Note: the PDK is modified. The flow below ran on IHP SG13G2 with a modified .lib file, in which the cells' delays, pin capacitances and power were randomly rescaled. The results are therefore not those of the original IHP SG13G2. The other PDK files (.lef, .gds, wire RC) are unchanged.

==> src/rtl/song_reader.sv <==
// Song sequencer: walks a song's ROM entries, issues one note at a time
// and waits for the player to finish each note before fetching the next.
module song_reader #(
    parameter int NOTE_AW = 5
) (
    input  logic               clk,
    input  logic               reset,
    input  logic               play,
    input  logic [1:0]         song,
    input  logic               note_done,
    output logic [NOTE_AW+1:0] rom_addr,
    input  logic [11:0]        rom_data,
    output logic [5:0]         note,
    output logic [5:0]         duration,
    output logic               new_note,
    output logic               song_done
);

    typedef enum logic [2:0] {
        IDLE,
        FETCH,
        RETRIEVE,
        LOAD,
        WAIT_NOTE,
        DONE
    } state_e;

    state_e               state_q;
    logic [NOTE_AW-1:0]   idx_q;
    logic [NOTE_AW-1:0]   idx_d;
    logic [NOTE_AW+1:0]   rom_addr_q;
    logic [11:0]          hold_q;
    logic [5:0]           note_q;
    logic [5:0]           dur_q;
    logic                 new_note_q;
    logic                 song_done_q;

    assign idx_d = idx_q + 1'b1;

    // rom_addr is loaded on the edge entering FETCH so the ROM word
    // is ready during RETRIEVE; the song input is sampled only there.
    always_ff @(posedge clk) begin
        if (reset) begin
            state_q     <= IDLE;
            idx_q       <= '0;
            rom_addr_q  <= '0;
            hold_q      <= '0;
            note_q      <= '0;
            dur_q       <= '0;
            new_note_q  <= 1'b0;
            song_done_q <= 1'b0;
        end else begin
            new_note_q  <= 1'b0;
            song_done_q <= 1'b0;
            unique case (state_q)
                IDLE: begin
                    if (play) begin
                        rom_addr_q <= {song, idx_q};
                        state_q    <= FETCH;
                    end
                end
                FETCH: begin
                    state_q <= RETRIEVE;
                end
                RETRIEVE: begin
                    hold_q  <= rom_data;
                    state_q <= LOAD;
                end
                LOAD: begin
                    if (hold_q[5:0] == 6'd0) begin
                        song_done_q <= 1'b1;
                        state_q     <= DONE;
                    end else if (play) begin
                        note_q     <= hold_q[11:6];
                        dur_q      <= hold_q[5:0];
                        new_note_q <= 1'b1;
                        state_q    <= WAIT_NOTE;
                    end
                end
                WAIT_NOTE: begin
                    if (note_done) begin
                        if (&idx_q) begin
                            song_done_q <= 1'b1;
                            state_q     <= DONE;
                        end else begin
                            idx_q      <= idx_d;
                            rom_addr_q <= {song, idx_d};
                            state_q    <= FETCH;
                        end
                    end
                end
                DONE: begin
                    idx_q   <= '0;
                    state_q <= IDLE;
                end
                default: begin
                    state_q <= IDLE;
                end
            endcase
        end
    end

    assign rom_addr  = rom_addr_q;
    assign note      = note_q;
    assign duration  = dur_q;
    assign new_note  = new_note_q;
    assign song_done = song_done_q;

endmodule
==> config.mk <==
export PLATFORM = ihp-sg13g2
export DESIGN_NAME = song_reader
export DESIGN_NICKNAME = d
export VERILOG_FILES = /design/src/rtl/song_reader.sv
export SDC_FILE = /design/constraint.sdc
export NUM_CORES = 1
export LEC_CHECK = 0
export BUFFER_PORTS_ARGS = -buffer_cell sg13g2_buf_2
export CORE_MARGIN = 25
export CORE_UTILIZATION = 25
export DETAILED_ROUTE_END_ITERATION = 8
export LIB_FILES = /design/modified/sg13g2_stdcell_typ_1p20V_25C.lib
export PLACE_DENSITY = 0.44
export REMOVE_ABC_BUFFERS = 1
export SLEW_MARGIN = 30
export SYNTH_ARGS = -nofsm -noshare
export SYNTH_HDL_FRONTEND = slang
export SYNTH_SLANG_ARGS = --single-unit
==> constraint.sdc <==
create_clock -name clk -period 1.25 [get_ports clk]
set_clock_uncertainty 0.1 [all_clocks]
set_input_delay 0.25 -clock clk [delete_from_list [all_inputs] [get_ports clk]]
set_output_delay 0.25 -clock clk [all_outputs]
set_load 0.05 [all_outputs]
==> ihp-sg13g2_excerpts/config.mk <==
# Excerpt of ihp-sg13g2/config.mk
# The design's config.mk overrides what is set with ?=.
export DONT_USE_CELLS += \
sg13g2_lgcp_1 \
sg13g2_sighold \
sg13g2_slgcp_1 \
sg13g2_dfrbp_2
export MIN_ROUTING_LAYER    ?= Metal2
export MAX_ROUTING_LAYER    ?= Metal5
==> ihp-sg13g2_excerpts/tech.lef <==
# Excerpt of ihp-sg13g2/lef/sg13g2_tech.lef
LAYER Metal1
  TYPE ROUTING ;
  DIRECTION HORIZONTAL ;
  PITCH 0.42 ;
  WIDTH 0.16 ;
END Metal1
LAYER Metal2
  TYPE ROUTING ;
  DIRECTION VERTICAL ;
  PITCH 0.48 ;
  WIDTH 0.20 ;
END Metal2
LAYER Metal3
  TYPE ROUTING ;
  DIRECTION HORIZONTAL ;
  PITCH 0.42 ;
  WIDTH 0.20 ;
END Metal3
LAYER Metal4
  TYPE ROUTING ;
  DIRECTION VERTICAL ;
  PITCH 0.48 ;
  WIDTH 0.20 ;
END Metal4
LAYER Metal5
  TYPE ROUTING ;
  DIRECTION HORIZONTAL ;
  PITCH 0.42 ;
  WIDTH 0.20 ;
END Metal5
# Excerpt of ihp-sg13g2/lef/sg13g2_stdcell.lef
SITE CoreSite
  CLASS CORE ;
  SIZE 0.48 BY 3.78 ;
END CoreSite
==> ihp-sg13g2_excerpts/setRC.tcl <==
# Excerpt of ihp-sg13g2/setRC.tcl
# Resistance in kohm and capacitance in pF, per um of wire. Final timing uses extracted values instead.
set_layer_rc -layer Metal2 -resistance 2.53519E-03 -capacitance 1.69121E-04
set_layer_rc -layer Metal3 -resistance 1.54329E-03 -capacitance 1.82832E-04
set_layer_rc -layer Metal4 -resistance 6.31424E-04 -capacitance 1.66454E-04
set_layer_rc -layer Metal5 -resistance 6.84051E-04 -capacitance 8.57431E-05
set_wire_rc -signal -resistance 2.07259E-03 -capacitance 1.73072E-04
set_wire_rc -clock -resistance 2.48603E-03 -capacitance 1.44812E-04
==> ihp-sg13g2_excerpts/modified/cells.lib <==
/* modified .lib (not the original values) */
/* Excerpt of the modified library that the flow read. It holds, for a selection of cell families,
   the type with the most total area after synthesis (run 1). It also covers part of the worst setup
   path after layout (run 1). Some of that path's arcs have their delay table, with only the index
   points near the path's slews and loads. Where several tables fit an arc's edges, the slowest sets
   its delay; tables that set no delay on this path are left out. Further tables are examples, with
   their first few index points only. Other cells, attributes and tables are omitted. */
/* /design/modified/sg13g2_stdcell_typ_1p20V_25C.lib (modified) */
library (sg13g2_stdcell_typ_1p20V_25C) {
  delay_model : table_lookup;
  capacitive_load_unit (1,pf);
  leakage_power_unit : "1pW";
  time_unit : "1ns";
  voltage_unit : "1V";
  input_threshold_pct_fall : 50;
  input_threshold_pct_rise : 50;
  nom_voltage : 1.2;
  output_threshold_pct_fall : 50;
  output_threshold_pct_rise : 50;
  slew_lower_threshold_pct_fall : 20;
  slew_lower_threshold_pct_rise : 20;
  slew_upper_threshold_pct_fall : 80;
  slew_upper_threshold_pct_rise : 80;
  power_lut_template (POWER_7x7ds1) {
    variable_1 : input_transition_time;
    variable_2 : total_output_net_capacitance;
  }
  lu_table_template (TIMING_DELAY_7x7ds1) {
    variable_1 : input_net_transition;
    variable_2 : total_output_net_capacitance;
  }
  power_lut_template (passive_POWER_7x1ds1) {
    variable_1 : input_transition_time;
  }
  cell (sg13g2_a21oi_1) {
    area : 9.072;
    cell_leakage_power : 121.346;
    pin (Y) {
      direction : "output";
      function : "!((A1*A2)+B1)";
      max_capacitance : 0.3;
      timing () {
        related_pin : "A1";
        timing_sense : negative_unate;
        timing_type : combinational;
        cell_rise (TIMING_DELAY_7x7ds1) {
          index_1 ("0.0186, 0.0966, 0.174");
          index_2 ("0.001, 0.0234");
          values ( \
            "0.0389355, 0.148323", \
            "0.0602977, 0.175264", \
            "0.0719914, 0.197915" \
          );
        }
      }
    }
    pin (A1) {
      direction : "input";
      capacitance : 0.00346601;
    }
    pin (A2) {
      direction : "input";
      capacitance : 0.00350691;
    }
    pin (B1) {
      direction : "input";
      capacitance : 0.00331003;
    }
  }
  cell (sg13g2_and2_1) {
    area : 9.072;
    cell_leakage_power : 176.141;
    pin (X) {
      direction : "output";
      function : "(A*B)";
      max_capacitance : 0.3;
    }
    pin (A) {
      direction : "input";
      capacitance : 0.00282224;
    }
    pin (B) {
      direction : "input";
      capacitance : 0.00281509;
    }
  }
  cell (sg13g2_and3_2) {
    area : 12.7008;
    pin (X) {
      direction : "output";
      function : "(A*B*C)";
      max_capacitance : 0.6;
      timing () {
        related_pin : "C";
        timing_sense : positive_unate;
        timing_type : combinational;
        cell_rise (TIMING_DELAY_7x7ds1) {
          index_1 ("0.0186, 0.0966");
          index_2 ("0.001, 0.0468, 0.078");
          values ( \
            "0.132512, 0.226756, 0.274652", \
            "0.164335, 0.258873, 0.307154" \
          );
        }
      }
    }
    pin (A) {
      direction : "input";
      capacitance : 0.00283545;
    }
    pin (B) {
      direction : "input";
      capacitance : 0.0028016;
    }
    pin (C) {
      direction : "input";
      capacitance : 0.0028059;
    }
  }
  cell (sg13g2_buf_1) {
    area : 7.2576;
    cell_leakage_power : 147.825;
    pin (X) {
      direction : "output";
      function : "A";
      max_capacitance : 0.3;
    }
    pin (A) {
      direction : "input";
      capacitance : 0.00350825;
    }
  }
  cell (sg13g2_buf_8) {
    area : 23.5872;
    pin (X) {
      direction : "output";
      function : "A";
      max_capacitance : 2.4;
      timing () {
        related_pin : "A";
        timing_sense : positive_unate;
        timing_type : combinational;
        cell_rise (TIMING_DELAY_7x7ds1) {
          index_1 ("0.0186, 0.0966");
          index_2 ("0.001, 0.1872, 0.312");
          values ( \
            "0.069838, 0.160889, 0.215723", \
            "0.117098, 0.209619, 0.264266" \
          );
        }
      }
    }
    pin (A) {
      direction : "input";
      capacitance : 0.013277;
    }
  }
  cell (sg13g2_dfrbpq_1) {
    area : 48.9888;
    cell_leakage_power : 347.151;
    pin (Q) {
      direction : "output";
      function : "IQ";
      max_capacitance : 0.3;
    }
    pin (CLK) {
      direction : "input";
      capacitance : 0.00279738;
      internal_power () {
        rise_power (passive_POWER_7x1ds1) {
          index_1 ("0.0186, 0.0966, 0.174");
          values ( \
            "0.0111573, 0.0107671, 0.0107938" \
          );
        }
      }
    }
    pin (D) {
      direction : "input";
      capacitance : 0.00143382;
    }
    pin (RESET_B) {
      direction : "input";
      capacitance : 0.00513753;
    }
    ff (IQ,IQN) {
      clear : "RESET_B'";
      clocked_on : "CLK";
      next_state : "D";
    }
  }
  cell (sg13g2_dfrbpq_2) {
    area : 50.8032;
    pin (Q) {
      direction : "output";
      function : "IQ";
      max_capacitance : 0.6;
      timing () {
        related_pin : "CLK";
        timing_sense : non_unate;
        timing_type : rising_edge;
        cell_rise (TIMING_DELAY_7x7ds1) {
          index_1 ("0.0186, 0.0966, 0.174");
          index_2 ("0.001, 0.0468, 0.078");
          values ( \
            "0.182552, 0.260777, 0.308256", \
            "0.223481, 0.301696, 0.349139", \
            "0.251479, 0.329677, 0.377076" \
          );
        }
      }
    }
    pin (CLK) {
      direction : "input";
      capacitance : 0.00280685;
    }
    pin (D) {
      direction : "input";
      capacitance : 0.00143751;
    }
    pin (RESET_B) {
      direction : "input";
      capacitance : 0.00518203;
    }
    ff (IQ,IQN) {
      clear : "RESET_B'";
      clocked_on : "CLK";
      next_state : "D";
    }
  }
  cell (sg13g2_inv_1) {
    area : 5.4432;
    cell_leakage_power : 43.4722;
    pin (Y) {
      direction : "output";
      function : "!(A)";
      max_capacitance : 0.3;
      timing () {
        related_pin : "A";
        timing_sense : negative_unate;
        timing_type : combinational;
        cell_rise (TIMING_DELAY_7x7ds1) {
          index_1 ("0.0186, 0.0966, 0.174");
          index_2 ("0.001, 0.0234");
          values ( \
            "0.0306414, 0.126496", \
            "0.0593518, 0.189795", \
            "0.0736944, 0.239935" \
          );
        }
      }
    }
    pin (A) {
      direction : "input";
      capacitance : 0.00324022;
    }
  }
  cell (sg13g2_mux2_1) {
    area : 18.144;
    cell_leakage_power : 236.485;
    pin (X) {
      direction : "output";
      function : "(!S*A0)+(S*A1)";
      max_capacitance : 0.3;
      timing () {
        related_pin : "S";
        timing_sense : negative_unate;
        timing_type : combinational;
        when : "(A0 * !A1)";
        cell_fall (TIMING_DELAY_7x7ds1) {
          index_1 ("0.0186, 0.0966");
          index_2 ("0.001, 0.0234");
          values ( \
            "0.182961, 0.270183", \
            "0.227029, 0.314156" \
          );
        }
      }
      internal_power () {
        related_pin : "S";
        rise_power (POWER_7x7ds1) {
          index_1 ("0.0186, 0.0966");
          index_2 ("0.001, 0.0234, 0.039");
          values ( \
            "0.00925831, 0.00964652, 0.00967457", \
            "0.00916514, 0.00953366, 0.00959323" \
          );
        }
      }
    }
    pin (A0) {
      direction : "input";
      capacitance : 0.00369813;
    }
    pin (A1) {
      direction : "input";
      capacitance : 0.00383653;
    }
    pin (S) {
      direction : "input";
      capacitance : 0.00671691;
    }
  }
  cell (sg13g2_nand2_1) {
    area : 7.2576;
    cell_leakage_power : 94.2449;
    pin (Y) {
      direction : "output";
      function : "!(A*B)";
      max_capacitance : 0.3;
      timing () {
        related_pin : "A";
        timing_sense : negative_unate;
        timing_type : combinational;
        cell_rise (TIMING_DELAY_7x7ds1) {
          index_1 ("0.0186, 0.0966, 0.174");
          index_2 ("0.001, 0.0234");
          values ( \
            "0.0206734, 0.0790429", \
            "0.0397721, 0.117857", \
            "0.0493032, 0.14861" \
          );
        }
      }
      internal_power () {
        related_pin : "B";
        rise_power (POWER_7x7ds1) {
          index_1 ("0.0186, 0.0966");
          index_2 ("0.001, 0.0234, 0.039");
          values ( \
            "0.00199488, 0.00214576, 0.00212052", \
            "0.00183887, 0.00200654, 0.00201186" \
          );
        }
      }
    }
    pin (A) {
      direction : "input";
      capacitance : 0.00288593;
    }
    pin (B) {
      direction : "input";
      capacitance : 0.00297812;
    }
  }
  cell (sg13g2_nor2b_1) {
    area : 9.072;
    cell_leakage_power : 134.166;
    pin (Y) {
      direction : "output";
      function : "!(A+!B_N)";
      max_capacitance : 0.3;
    }
    pin (A) {
      direction : "input";
      capacitance : 0.00342047;
    }
    pin (B_N) {
      direction : "input";
      capacitance : 0.00265114;
    }
  }
  cell (sg13g2_nor2b_2) {
    area : 12.7008;
    pin (Y) {
      direction : "output";
      function : "!(A+!B_N)";
      max_capacitance : 0.6;
      timing () {
        related_pin : "B_N";
        timing_sense : positive_unate;
        timing_type : combinational;
        cell_rise (TIMING_DELAY_7x7ds1) {
          index_1 ("0.0186, 0.0966");
          index_2 ("0.001, 0.0468");
          values ( \
            "0.0926976, 0.252499", \
            "0.137569, 0.29751" \
          );
        }
      }
    }
    pin (A) {
      direction : "input";
      capacitance : 0.00663583;
    }
    pin (B_N) {
      direction : "input";
      capacitance : 0.00313615;
    }
  }
  cell (sg13g2_o21ai_1) {
    area : 9.072;
    cell_leakage_power : 146.902;
    pin (Y) {
      direction : "output";
      function : "!((A1+A2)*B1)";
      max_capacitance : 0.3;
      timing () {
        related_pin : "A1";
        timing_sense : negative_unate;
        timing_type : combinational;
        cell_rise (TIMING_DELAY_7x7ds1) {
          index_1 ("0.0186, 0.0966, 0.174");
          index_2 ("0.001, 0.0234, 0.039");
          values ( \
            "0.0675099, 0.225863, 0.334294", \
            "0.0963018, 0.258592, 0.367309", \
            "0.115023, 0.286603, 0.395717" \
          );
        }
      }
    }
    pin (A1) {
      direction : "input";
      capacitance : 0.00354013;
    }
    pin (A2) {
      direction : "input";
      capacitance : 0.00350763;
    }
    pin (B1) {
      direction : "input";
      capacitance : 0.00337011;
    }
  }
  cell (sg13g2_or2_1) {
    area : 9.072;
    cell_leakage_power : 145.917;
    pin (X) {
      direction : "output";
      function : "(A+B)";
      max_capacitance : 0.3;
      timing () {
        related_pin : "A";
        timing_sense : positive_unate;
        timing_type : combinational;
        cell_rise (TIMING_DELAY_7x7ds1) {
          index_1 ("0.0186, 0.0966");
          index_2 ("0.001, 0.0234");
          values ( \
            "0.0839864, 0.182288", \
            "0.13936, 0.238442" \
          );
        }
      }
    }
    pin (A) {
      direction : "input";
      capacitance : 0.0033575;
    }
    pin (B) {
      direction : "input";
      capacitance : 0.00312408;
    }
  }
  cell (sg13g2_tiehi) {
    area : 7.2576;
    cell_leakage_power : 38.9043;
    pin (L_HI) {
      direction : "output";
      function : "1";
    }
  }
  cell (sg13g2_xnor2_1) {
    area : 14.5152;
    cell_leakage_power : 163.604;
    pin (Y) {
      direction : "output";
      function : "!(A^B)";
      max_capacitance : 0.3;
      timing () {
        related_pin : "A";
        timing_sense : non_unate;
        timing_type : combinational;
        cell_rise (TIMING_DELAY_7x7ds1) {
          index_1 ("0.0186, 0.0966, 0.174");
          index_2 ("0.001, 0.0234, 0.039");
          values ( \
            "0.0603797, 0.206921, 0.306745", \
            "0.090951, 0.242627, 0.342856", \
            "0.109942, 0.273467, 0.374562" \
          );
        }
      }
    }
    pin (A) {
      direction : "input";
      capacitance : 0.0062964;
    }
    pin (B) {
      direction : "input";
      capacitance : 0.00569891;
    }
  }
}
(results with the modified .lib)
== Cells and area after synthesis (run 1), for the excerpt's cell types ==
{| class="wikitable"
|+ Cells by type
! library cell !! count !! area of all instances (sq um)
|-
| dfrbpq_1 || 41 || 2008.5
|-
| nand2_1 || 37 || 268.5
|-
| mux2_1 || 12 || 217.7
|-
| nor2b_1 || 23 || 208.7
|-
| a21oi_1 || 20 || 181.4
|-
| o21ai_1 || 14 || 127.0
|-
| buf_1 || 7 || 50.8
|-
| xnor2_1 || 3 || 43.5
|-
| and2_1 || 4 || 36.3
|-
| inv_1 || 6 || 32.7
|-
| buf_8 || 1 || 23.6
|-
| and3_2 || 1 || 12.7
|-
| nor2b_2 || 1 || 12.7
|-
| or2_1 || 1 || 9.1
|-
| tiehi || 1 || 7.3
|-
| other types (19) || 53 || 595.0
|-
| all cells || 225 || 3835.5
|}

== Cell delays on the worst setup path of the routed design (run 1) ==
Loads are pin plus wire capacitance. Wire resistance can move a delay away from a plain table lookup.

* Path kind: flip-flop to flip-flop
* Clock arrival at the launching flip-flop: 0.3310 ns

{| class="wikitable"
|+ Arcs
! library cell !! arc !! transitions !! input wire delay (ns) !! input slew (ns) !! fanout !! load (pF) !! cell delay (ns)
|-
| dfrbpq_2 || CLK to Q || rise to rise || 0.0000 || 0.0601 || 5 || 0.0214 || 0.2392
|-
| nor2b_2 || B_N to Y || rise to rise || 0.0001 || 0.0605 || 2 || 0.0082 || 0.1419
|-
| and2_2 || A to X || rise to rise || 0.0001 || 0.0718 || 2 || 0.0072 || 0.1246
|-
| and3_2 || C to X || rise to rise || 0.0000 || 0.0368 || 2 || 0.0295 || 0.1985
|-
| buf_8 || A to X || rise to rise || 0.0002 || 0.0893 || 8 || 0.0582 || 0.1404
|-
| mux2_1 || S to X || rise to fall || 0.0018 || 0.0540 || 1 || 0.0029 || 0.2102
|}

* Data arrival time: 1.3880 ns
* Required time: 1.3546 ns
* Slack: -0.0333 ns

(results with the modified .lib)
==> results.cfg, run 1 <==
[synthesis]
ys_types = 34
syn_area_per_cell_um2 = 17.05
synth_area_um2 = 3836
ys_warn_count = 1
syn_inst = 225
ys_ff_latch = 41
synth-seq-area-share_pct = 52.37
ys.flop_type = dfrbpq_1

[status]
violations = setup timing
status = finished, violations left

[setup_path]
crit_start = state_q[1]
endpoint = note[1]
rr_startpoint = state_q[1]
worstSetupPathType = flip-flop to flip-flop
critPathLaunchType = flip-flop
cp-end-kind = flip-flop
r2r_slack_ns = -0.03
required_ns = 1.35
worstPathMaxFanout = 8
crit_arrival_ns = 1.39
r2r-end = note[1]
reg2reg_depth = 5

[sta]
drv_fanout = 0
finalMaxSlewViolations = 0
final_hold_viol_count = 0
worst_hold_slack_ns = 0.04570
fin_crit_sh_pct = 102.7
fmax_mhz = 779.2
tightest_slew_ns = 0.1927
finalSetupViolCount = 13
rsz0062_at_grt = yes
slew_headroom_pct = 92.32
fin_crit_ns = 1.283
fin_ws_ns = -0.03332

[detailed_routing]
drt-initial-drc-count = 106
dr_total_vias = 1887
route.detailed.drc = 0
wl_per_cell_um = 22.28
vias_per_cell = 5.128
antenna_left = 0
drtPass1Iterations = 4
drt_wl_total_mm = 8.198

[layout]
syn2layout_area_growth_pct = 34.96
drive_gt1_share_pct = 22.55
antenna_cells = 0
fin_area_um2 = 5176
final-instance-count-excl-fill = 368
final_common_cell = buf_2
layout_common_cells = buf_2, tiehi, dfrbpq_1
fin_nets = 381

[floorplanning]
core.rowCount = 32
num_io_pins = 39
die_h_um = 173.9
fp.dieW_um = 173.9
tapCellCount = 0
die_area_um2 = 30230
core_um2 = 14920
start_util_pct = 25.71

[clocking]
cts_tree = built
clk_pin_slew_ns = 0.07
htree_levels = 3
root_buffer = buf_4
cts_max_path_buffers = 2
clock_sinks = 41
clk_latency_ns = 0.34
cts_buffers = 9

[place]
dpl_cell_area_um2 = 4710
dp_slack_ns = -0.07213
dp_hpwl_mm = 6.292
gp_congestion = 0.4657
port_buffers = 38
dp.cells = 339

[global_route]
grt_pass1_wl_mm = 13.00
grt_usage_pct = 3.839
antenna_found_initial = 0
grt_overflow = 0
grt_pass1_vias = 2088
grt_max_degree = 9

[flow_run]
cap_violations = 0

[min_path]
hp-start = note_done
hold_class = primary input to flip-flop

[pwr]
power_mw = 3.167
power_density_nw_per_um2 = 611.9
leakagePower_nw = 441.3
ir_drop_v = 0.008112
## Yosys cell counts (4+ instances only)
master,count,area [um^2]
nor2b_1,23,208.7
o21ai_1,14,127.0
nor2_1,10,72.58
and2_1,4,36.29
nand2b_1,4,36.29
dfrbpq_1,41,2009
nor3_1,5,45.36
nand4_1,6,65.32
buf_1,7,50.80
a21oi_1,20,181.4
inv_1,6,32.66
nand2_1,37,268.5
mux2_1,12,217.7
a221oi_1,4,58.06
## cell type report
type | count | area [um^2]
multi-input combinational | 164 | 1695
inverter | 6 | 32.66
fill | 1015 | 9745
timing repair buffer | 100 | 968.9
sequential | 41 | 2014
clock buffer | 9 | 130.6
clock inverter | 7 | 38.10
tie | 41 | 297.6
## sequential cells by signal (all words and copies together) (netlist names)
name       flops
song_done      1
new_note       1
duration       6
rom_addr       7
idx_q          5
state_q        3
hold_q        12
note           6
## per-stage QoR
step	setup TNS (ns)	util [%]
3_5_place_dp	-0.6222	31.57
6_report	-0.2152	34.69
2_1_floorplan	-1.065	-
5_1_grt	-1.190	34.69
3_3_place_gp	-0.4615	31.57
4_1_cts	-0.2402	34.50
## per-layer routing
metal / wire [um] / track usage, % / vias to the layer above
Metal4: 89 / 0 / 0
Metal2: 4510 / 9.758 / 829
Metal3: 3598 / 6.002 / 15
Metal1: - / - / 1043
Metal5: 0 / 0 / -
## where the power goes
| group | total, mW | switching [mW] | internal [mW] |
|---|---|---|---|
| registers | 1.95 | 0.0465 | 1.91 |
| logic | 0.572 | 0.333 | 0.239 |
| clock network | 0.642 | 0.359 | 0.282 |
| total | 3.17 | 0.738 | 2.43 |
## timing repair
item	4_1_cts	5_1_grt
hold buffers	12	0
pin swaps	6	3
resized for setup	13	7
setup buffers	0	1
setup endpoints to repair	17	26
endpoints found under the hold margin	12	0
## cell families after synthesis
group	count (synthesis)	share of synthesized area, %
flip-flops	41	52.37
AND/OR/NAND/NOR	106	24.41
other	1	0.1892
XOR/XNOR	3	1.135
buffers and inverters	19	5.062
AO/OA/AOI/OAI	43	11.16
multiplexers	12	5.677
## critical path, cell delays in order, from the launching register on
cell and delay (ns):
dfrbpq_2 0.24, nor2b_2 0.14, and2_2 0.12, and3_2 0.20
buf_8 0.14, mux2_1 0.21
## worst min-delay path by stage
stage / cells past startpoint / end
floorplan: 2 / hold_q[10]
finish: 3 / idx_q[4]
CTS: 3 / idx_q[4]
global placement: 2 / hold_q[11]
global route: 3 / idx_q[4]
detailed placement: 2 / hold_q[7]
(Power assumes the default switching activity.)
==> run 2, diff against run 1 <==
--- a/config.mk
+++ b/config.mk
@@ -12,7 +12,8 @@
 export LIB_FILES = /design/modified/sg13g2_stdcell_typ_1p20V_25C.lib
 export PLACE_DENSITY = 0.44
 export REMOVE_ABC_BUFFERS = 1
-export SLEW_MARGIN = 30
+export SETUP_SLACK_MARGIN = 0.5
+export SLEW_MARGIN = 20
 export SYNTH_ARGS = -nofsm -noshare
 export SYNTH_HDL_FRONTEND = slang
 export SYNTH_SLANG_ARGS = --single-unit
==> constraint.sdc (replaced) <==
create_clock -name clk -period 1.05 [get_ports clk]
set_clock_uncertainty 0.1 [all_clocks]
set_input_delay 0.21 -clock clk [delete_from_list [all_inputs] [get_ports clk]]
set_output_delay 0.21 -clock clk [all_outputs]
set_load 0.05 [all_outputs]
(results with the modified .lib)
==> results.cfg, run 2 (synthesized netlist as in run 1, its figures left out) <==
[global_route]
antenna_found_initial = 0
grt_pass1_vias = 2064
grt_pass1_wl_mm = 12.98
grt_overflow = 0
grt_max_degree = 9
grt_usage_pct = 3.785

[floorplanning]
core.rowCount = 32
die_h_um = 173.9
die_area_um2 = 30230
tapCellCount = 0
core_um2 = 14920
start_util_pct = 25.71
num_io_pins = 39
fp.dieW_um = 173.9

[pwr]
power_mw = 3.947
leakagePower_nw = 441.3
power_density_nw_per_um2 = 697.9
ir_drop_v = 0.007081

[sta]
finalMaxSlewViolations = 0
rsz0062_at_grt = yes
fmax_mhz = 781.6
fin_crit_ns = 1.279
final.setup.tns_ns = -5.683
slew_headroom_pct = 88.86
fin_crit_sh_pct = 121.9
drv_fanout = 0
final_hold_viol_count = 12
worst_hold_slack_ns = -0.04789
fin_ws_ns = -0.2295
tightest_slew_ns = 0.2794
finalSetupViolCount = 42

[setup_path]
critPathLaunchType = flip-flop
crit_chain = or2_2 -> nor3_2 -> buf_2 -> nor2_1 -> a221oi_1
crit_arrival_ns = 1.36
worstPathMaxFanout = 5
max_stage_delay_ns = 0.27
worstSetupPathType = flip-flop to flip-flop
reg2reg_depth = 5
cp-end-kind = flip-flop
critPathSlowestCell = or2_2
required_ns = 1.13

[layout]
syn2layout_area_growth_pct = 47.45
final-instance-count-excl-fill = 373
fin_nets = 386
nFillCells = 992
layout_common_cells = buf_1, tiehi, buf_8
largest_reg_flops = 12
post-route-util_pct = 37.90
drive_gt1_share_pct = 34.85
regMostFlops = hold_q
antenna_cells = 0
final_common_cell = buf_1

[detailed_routing]
drt_wl_total_mm = 8.223
dr_total_vias = 1855
vias_per_cell = 4.973
drt-initial-drc-count = 85
drtPass1Iterations = 4
wl_per_cell_um = 22.05
antenna_left = 0
route.detailed.drc = 0

[clocking]
cts_buffers = 9
clk_latency_ns = 0.34
clock_sinks = 41
clk_pin_slew_ns = 0.06
cts_max_path_buffers = 2
root_buffer = buf_4
cts_tree = built
htree_levels = 3

[status]
violations = hold timing, setup timing
status = finished, violations left

[place]
dp.cells = 344
gp_congestion = 0.4670
port_buffers = 38
dp_hpwl_mm = 6.421

[min_path]
hold_class = primary input to flip-flop
holdPathStages = 3

[flow_run]
cap_violations = 0
run 2: cell types whose count changed in the layout (fill, tap and decap cells not counted), moves of 12 or more:
cell	previous run	this run
dlygate4sd3_1	12	0
buf_1	36	51
nand2_2	0	13
buf_8	2	31
buf_2	48	21
nand2_1	37	24
dfrbpq_2	3	26
dfrbpq_1	38	15
run 2: path summary, 6_finish.rpt:
| check | from | end | slack, ns |
|---|---|---|---|
| max | state_q[1] | rom_addr[4] | -0.23 |
| min | rom_data[10] | hold_q[10] | -0.05 |
| max reg2reg | state_q[1] | rom_addr[4] | -0.23 |
| min reg2reg | hold_q[7] | hold_q[7] | 0.21 |
run 2: timing repair:
item | in CTS | in global routing
endpoints found under the setup margin | 62 | 62
setup buffers | 8 | 5
cloned | 0 | 0
pin swaps | 25 | 8
gates resized for setup | 93 | 16
hold endpoints to repair | 12 | 12
run 2: critical path: cells and delay by family, from the launching register on:
kind / cells / cell delay (ns)
AND/OR/NAND/NOR: 3 / 0.51
flip-flops: 1 / 0.23
buffers and inverters: 1 / 0.19
AO/OA/AOI/OAI: 1 / 0.10
run 2: routing by layer:
metal | vias to the layer above | GRT usage, % | wire, um
Metal1 | 1053 | - | -
Metal2 | 793 | 9.163 | 4451
Metal3 | 9 | 6.273 | 3706
Metal4 | 0 | 0 | 65
Metal5 | - | 0 | 0
run 2: area by class of cell:
type / count / area, um^2 / area share [%]
Clock buffer: 9 / 130.6 / 2.310
Tie cell: 41 / 297.6 / 5.261
Multi-Input combinational cell: 164 / 1780 / 31.47
Sequential cell: 41 / 2056 / 36.35
Inverter: 6 / 32.66 / 0.5775
Timing Repair Buffer: 105 / 1321 / 23.36
Clock inverter: 7 / 38.10 / 0.6737
run 2: power by group:
| part | total, mW | switching (mW) | internal [mW] |
|---|---|---|---|
| clock | 0.752 | 0.416 | 0.336 |
| combinational | 0.848 | 0.455 | 0.393 |
| sequential | 2.35 | 0.0637 | 2.28 |
run 2: through the flow:
step                cell area (um^2)  setup slack (ns)
floorplan                       3964           -0.3122
global placement                4835           -0.2590
detailed placement              4835           -0.2715
CTS                             5550           -0.2220
global route                    5655           -0.2863
finish                          5655           -0.2295
